[src/rtl/if_id_pipe.sv]
// rtl/if_id_pipe.sv - IF/ID stage register with valid/ready handshake, flush and stall counter
// Define IF_ID_SKID_BUF_EN to add a skid entry and make o_ready a flop output.
module if_id_pipe #(
  parameter int              XLEN      = 32,
  parameter int              ILEN      = 32,
  parameter logic [ILEN-1:0] NOP_INSTR = ILEN'(32'h0000_0013),
  parameter int              CNT_W     = 16
) (
  input  logic             clk,
  input  logic             rstn,
  input  logic             i_valid,
  output logic             o_ready,
  input  logic [XLEN-1:0]  i_pc,
  input  logic [ILEN-1:0]  i_instr,
  input  logic             i_flush,
  output logic             o_valid,
  input  logic             i_ready,
  output logic [XLEN-1:0]  o_pc,
  output logic [ILEN-1:0]  o_instr,
  output logic [CNT_W-1:0] o_stall_cnt
);

  logic             valid_q;
  logic [XLEN-1:0]  pc_q;
  logic [ILEN-1:0]  instr_q;
  logic [CNT_W-1:0] cnt_q;
  logic             acc;
  logic             take;

  assign o_valid     = valid_q;
  assign o_pc        = pc_q;
  assign o_instr     = instr_q;
  assign o_stall_cnt = cnt_q;

  assign acc  = i_valid && o_ready;
  assign take = valid_q && i_ready;

  // Counts back-pressured cycles; flush deliberately leaves it alone.
  always_ff @(posedge clk or negedge rstn) begin
    if (!rstn) begin
      cnt_q <= '0;
    end else if (valid_q && !i_ready && (cnt_q != {CNT_W{1'b1}})) begin
      cnt_q <= cnt_q + CNT_W'(1);
    end
  end

`ifdef IF_ID_SKID_BUF_EN
  typedef enum logic [1:0] {EMPTY, FULL, SKID} state_t;

  state_t          state_q, state_d;
  logic            ready_q;
  logic [XLEN-1:0] skid_pc_q;
  logic [ILEN-1:0] skid_instr_q;
  logic            load_in, load_skid, move_skid, drop_main;

  assign o_ready = ready_q;

  always_ff @(posedge clk or negedge rstn) begin
    if (!rstn) begin
      state_q <= EMPTY;
      ready_q <= 1'b1;
      valid_q <= 1'b0;
    end else begin
      state_q <= state_d;
      ready_q <= (state_d != SKID);
      valid_q <= (state_d != EMPTY);
    end
  end

  always_comb begin
    state_d   = state_q;
    load_in   = 1'b0;
    load_skid = 1'b0;
    move_skid = 1'b0;
    drop_main = 1'b0;
    if (i_flush) begin
      state_d   = EMPTY;
      drop_main = 1'b1;
    end else begin
      case (state_q)
        EMPTY: begin
          if (acc) begin
            state_d = FULL;
            load_in = 1'b1;
          end
        end
        FULL: begin
          if (acc && take) begin
            load_in = 1'b1;
          end else if (take) begin
            state_d   = EMPTY;
            drop_main = 1'b1;
          end else if (acc) begin
            state_d   = SKID;
            load_skid = 1'b1;
          end
        end
        SKID: begin
          if (take) begin
            state_d   = FULL;
            move_skid = 1'b1;
          end
        end
        default: state_d = EMPTY;
      endcase
    end
  end

  always_ff @(posedge clk or negedge rstn) begin
    if (!rstn) begin
      pc_q    <= '0;
      instr_q <= NOP_INSTR;
    end else if (load_in) begin
      pc_q    <= i_pc;
      instr_q <= i_instr;
    end else if (move_skid) begin
      pc_q    <= skid_pc_q;
      instr_q <= skid_instr_q;
    end else if (drop_main) begin
      instr_q <= NOP_INSTR;
    end
  end

  always_ff @(posedge clk or negedge rstn) begin
    if (!rstn) begin
      skid_pc_q    <= '0;
      skid_instr_q <= NOP_INSTR;
    end else if (load_skid) begin
      skid_pc_q    <= i_pc;
      skid_instr_q <= i_instr;
    end
  end
`else
  assign o_ready = !valid_q || i_ready;

  // pc_q is left untouched when the entry drains or is flushed.
  always_ff @(posedge clk or negedge rstn) begin
    if (!rstn) begin
      valid_q <= 1'b0;
      pc_q    <= '0;
      instr_q <= NOP_INSTR;
    end else if (i_flush) begin
      valid_q <= 1'b0;
      instr_q <= NOP_INSTR;
    end else if (acc) begin
      valid_q <= 1'b1;
      pc_q    <= i_pc;
      instr_q <= i_instr;
    end else if (take) begin
      valid_q <= 1'b0;
      instr_q <= NOP_INSTR;
    end
  end
`endif

endmodule

[config.mk]
export PLATFORM = asap7
export DESIGN_NAME = if_id_pipe
export DESIGN_NICKNAME = d
export VERILOG_FILES = /design/src/rtl/if_id_pipe.sv
export SDC_FILE = /design/constraint.sdc
export NUM_CORES = 1
export LEC_CHECK = 0
export BUFFER_PORTS_ARGS = -buffer_cell BUFx3_ASAP7_75t_R
export CORE_MARGIN = 1
export CORE_UTILIZATION = 38
export CORNER = BC
export CTS_CLUSTER_DIAMETER = 20
export DETAILED_ROUTE_END_ITERATION = 8
export HOLD_SLACK_MARGIN = 10.0
export PLACE_DENSITY = 0.76
export REMOVE_ABC_BUFFERS = 1
export SYNTH_ARGS = -nofsm -noshare
export SYNTH_HDL_FRONTEND = slang
export SYNTH_SLANG_ARGS = --single-unit
[constraint.sdc]
# times in ps, capacitances in fF
create_clock -name clk -period 210 [get_ports clk]
set_input_delay 42 -clock clk [delete_from_list [all_inputs] [get_ports clk]]
set_output_delay 42 -clock clk [all_outputs]
set_load 5 [all_outputs]
# ---- Word level (Yosys, flattened, before mapping)
# Index checks and enable logic that the tools add are counted.
dict set report totals {
  rom_bits 0
  elab_cells 22
  mem_count 0
  regBits 81
  in_bits 69
  latchBits 0
  out_inout_bits 82
  mem_bits_rw 0
}
dict set report classes {
  bitwise 1
  add_sub_neg 1
  shifts 0
  n_eq_ne 1
  mux 6
  n_lt_le_gt_ge 0
  reduce_logical 9
  div_mod_pow 0
  n_mul 0
}
# op n
set op_table {}
lappend op_table {{2-to-1 mux 32 bit} 3}
lappend op_table {{adder 16 x 1 -> 16 bit, second input constant} 1}
lappend op_table {{!= test 16 bit, second input constant} 1}
lappend op_table {{logical AND 1 bit} 4}
lappend op_table {{2-to-1 mux 1 bit} 3}
lappend op_table {{nonzero test 3 bit} 1}
lappend op_table {{zero test 1 bit} 2}
lappend op_table {{AND reduction 2 bit} 1}
lappend op_table {{logical OR 1 bit} 1}
lappend op_table {{inverter 1 bit} 1}

# ---- Logic depth before layout (Yosys ltp)
dict set report depth {
  depth_word 5
  depth_mapped 7
  depth_no_buf 5
}

# ---- Least setup slack after synthesis
# OpenSTA, ideal clock, no wires.
dict set report synth_timing {
  path_kind {reg2reg}
  from {register cnt_q[1], in the netlist o_stall_cnt[1]}
  to {register cnt_q[15], in the netlist o_stall_cnt[15]}
  path_buffers 0
  period_less_slack_ps 184.5
  path_slack_ps 25.5
  setup_time_ps 15.1
  required_ps 194.9
  arrival_time_ps 169.4
  stages_incl_launch_ff 5
  path_cell_list {DFFASRHQNx1 OR5x1 OR4x1 OR4x1 OAI21x1}
}
dict set report synth_between {
  elab_chain_len 2
  word_cells_on_any_way 3
  cone_classes {add/sub: 1; eq/ne: 1; reduce/logical: 1}
}
# item line
set synth_rtl {}
lappend synth_rtl {{start, declared} 26} ;# logic [CNT_W-1:0] cnt_q;
lappend synth_rtl {{start signal, assigned} 43} ;# cnt_q <= cnt_q + CNT_W'(1);
lappend synth_rtl {{parallel branches: the longest is 2 deep, another holds adder 16 x 1 -> 16 bit} -}
# Parallel ways; which one is timed is not known.
# A chain may end at the register's enable or synchronous reset.

# ---- Worst setup path after layout
dict set report layout_timing {
  from {register valid_q, in the netlist o_valid}
  to {register instr_q[21], in the netlist o_instr[21]}
}
dict set report layout_between {
  elab_chain_len 5
  word_cells_on_any_way 7
  cone_classes {mux: 2; reduce/logical: 5}
}
# item line
set layout_rtl {}
lappend layout_rtl {{start, declared} 23} ;# logic valid_q;
lappend layout_rtl {{start signal, assigned} 139} ;# valid_q <= 1'b0;
lappend layout_rtl {{start signal, assigned} 143} ;# valid_q <= 1'b0;
lappend layout_rtl {{start signal, assigned} 146} ;# valid_q <= 1'b1;
lappend layout_rtl {{zero test 1 bit} 134} ;# assign o_ready = !valid_q || i_ready;
lappend layout_rtl {{logical OR 1 bit} 134}
lappend layout_rtl {{logical AND 1 bit} 35} ;# assign acc = i_valid && o_ready;
lappend layout_rtl {{2-to-1 mux 32 bit} 145} ;# end else if (acc) begin
lappend layout_rtl {{2-to-1 mux 32 bit} 142} ;# end else if (i_flush) begin
lappend layout_rtl {{end signal, assigned} 148} ;# instr_q <= i_instr;
lappend layout_rtl {{end, declared} 25} ;# logic [ILEN-1:0] instr_q;
# Several ways; a longest one is shown, not always the timed one.

==> metrics.txt <==
outcome=finished, final reports clean; die height=13.6 um; Routed WL=between 1000 and 1500 um; drt wl/cell=1.60 um; Mapped Avg Cell Area=~0.15 um2; Sw Share=0.360; DR iter-0 viols=68; CP endpoint kind=flip-flop; crit share post-route=0.977; top post-synthesis cells by area=DFFASRHQNx1 60%, AO22x1 7.4%, INVx1 7.3%; total of max-cap violations=0; cell count after synthesis=approximately 330; fin crit period=between 200 and 250 ps; Clk pin slew, worst setup/hold paths=17 ps; Critical Path RT=~240 ps; Die ar.=between 150 and 200 um2; drt drc=0; Setup Slack @ Placement=around 23 ps; wire length on M2=between 300 and 400 um; worst setup margin=between 4 and 5 ps; DR pass1 iterations=3; antenna viol nets, final=0; Worst Hold Class=in2async; RSZ-0062 raised after global routing=no; yosys warns=1; Yosys cell types=28; arrival time worst endpoint=roughly 240 ps; logic gate share of total power=0.386; PwrDens=just over 20000 nW/um2; #FFs+latches synth=~80; Ports=roughly 150; Die X=roughly 14 um; placed instance area=70.7 um2; cell area after layout=a little under 80 um2; top cell type's share of synthesized area=0.598; Peak Freq=roughly 5 GHz; fillcell total=around 670; CORE AREA=between 100 and 150 um2; CP Launch Type=flip-flop; Leak=around 37 nW; worst path buffer plus inverter count=2; Placer Congestion=about 0.56; CP Class=reg2reg; global-route wire length before repair=1870 um; worst-skew pair later-pin latency=roughly 47 ps; n_diodes=0; via count=4094; sequential area share after synthesis=0.598; Rel. slew slack=0.729; Cell Chain, Critical Path=NOR2x2 -> INVx3 -> AND3x2 -> BUFx24 -> AO22x1; initial core utilization=0.392; Post-CTS Setup Bufs=0; Port-buffer cells=150; Final Hold Viols=0; Max FO, Critical Path=48; total power=1.59 mW; Slowest cell on crit path=DFFASRHQNx1; commonest cells after routing, fill and taps aside=157 x BUFx3, 86 x INVx1, 81 x DFFASRHQNx1, 81 x TIEHIx1, 68 x BUFx2; Seq pwr share=0.395; HPWL after detailed placement=882 um; grt total ovfl=0; count of pins over their slew limit=0; Num Clock Sinks=between 80 and 90; Crit path max-delay family=flip-flops; largest net degree at the start of global routing=49; total CTS buffers=9; M4 Wirelength=around 130 um; CTS HTree Levels=3; Max VDD drop=between 6 and 7 mV; fin nets=between 700 and 800; post-synth top area cell=DFFASRHQNx1; TritonCTS clock tree=done; share of layout cells above drive strength 1=0.403; row cnt=between 40 and 50; Clk pwr share=0.219; Slew @ Worst Pin=around 87 ps; most common cell after layout, fill and taps aside=BUFx3; synthesized area=between 50 and 60 um2; Setup-failing EPs final=0; M3 wire length=approximately 560 um; Layout Skew=approximately 3.4 ps; Psw=~0.57 mW; internal power=1.02 mW; Largest stage delay, worst path=around 50 ps; number of global-route vias before repair=approximately 4200; root buffer cell=BUFx4; clk buf depth=2; post-DR vias/cell=5.69; Area growth, synth to finish=49.9%; GRT Total Usage=0.0790
[area by class of cell]
class                   count  area (um2)  share of cell area
inverters                  87        3.83              0.0498
repair buffers            226        19.5               0.253
clock buffers              12        1.46              0.0189
multi-input cells         149        15.5               0.202
flip-flops and latches     81        30.7               0.399
well taps                  84        2.45              0.0318
tie cells                  81        3.54              0.0460
[power groups by stage]
stage	combinational (mW)	sequential, mW	clock, mW
2_1_floorplan	0.365	0.639	0
6_report	0.615	0.629	0.349
5_1_grt	0.640	0.634	0.372
3_5_place_dp	0.588	0.640	0
4_1_cts	0.618	0.628	0.358
3_3_place_gp	0.584	0.639	0
[registers in the layout, summed over array words and instances, names as in the netlist]
signal	count
o_instr	32
o_pc	32
o_stall_cnt	16
o_valid	1
[cell families (layout without fill, tap and decap cells)]
family,after synthesis,after routing,synth area share
and+or+nand+nor,67,67,0.119
AOI/OAI and AO/OA,75,75,0.160
DFF,81,81,0.598
xor gates and xnor gates,7,7,0.0227
other,1,81,0.000851
buffers and inverters,101,325,0.0996
[routing by layer]
layer / share of wire / GRT usage / vias up
M1: - / - / 1554
M6: 0 / 0 / 0
M3: 0.49 / 0.163 / 285
M4: 0.11 / 0.0289 / 100
M5: 0.076 / 0.0407 / 0
M7: 0 / 0 / -
M2: 0.33 / 0.155 / 2155
[synth_stat cells]
cell	n
INVx1	86
AND5x1	1
NAND2x1	1
BUFx3	5
AO22x1	29
OA21x2	5
AND3x1	5
OAI21x1	2
BUFx6f	2
BUFx4f	1
OR2x2	2
AND4x1	2
TIEHIx1	1
OR3x1	5
OR4x1	6
AND2x2	3
XNOR2x2	4
BUFx2	6
INVx3	1
NOR2x2	1
AOI21x1	3
OR4x2	1
XNOR2x1	3
OR5x1	1
NOR2x1	39
DFFASRHQNx1	81
AOI22x1	3
AO21x1	33
[final timing paths]
path                                  from              end  slack, ps  cells after the start
max reg2reg                        o_valid      o_instr[21]          5                      5
min                                   rstn      o_instr[23]         12                      2
min reg2reg                o_stall_cnt[15]  o_stall_cnt[15]         40                      1
min in group clk                i_instr[1]       o_instr[1]         17                      4
max                                o_valid      o_instr[21]          5                      5
max in group asynchronous             rstn         o_pc[29]        129                      3
[per-stage QoR]
step,hold slack (ps),util,setup TNS [ps],instances
2_1_floorplan,16.2,-,-8862,398
3_3_place_gp,40.3,0.539,0,641
3_5_place_dp,40.0,0.539,0,641
4_1_cts,14.3,0.588,0,720
5_1_grt,10.7,0.588,0,720
6_report,12.3,0.588,0,720
[repair_timing]
action / CTS / global route
hold buffers: 67 / 0
resized for setup: 0 / 0
endpoints found under the hold margin: 92 / 0
Note: power is estimated with default switching activity, not from simulation.
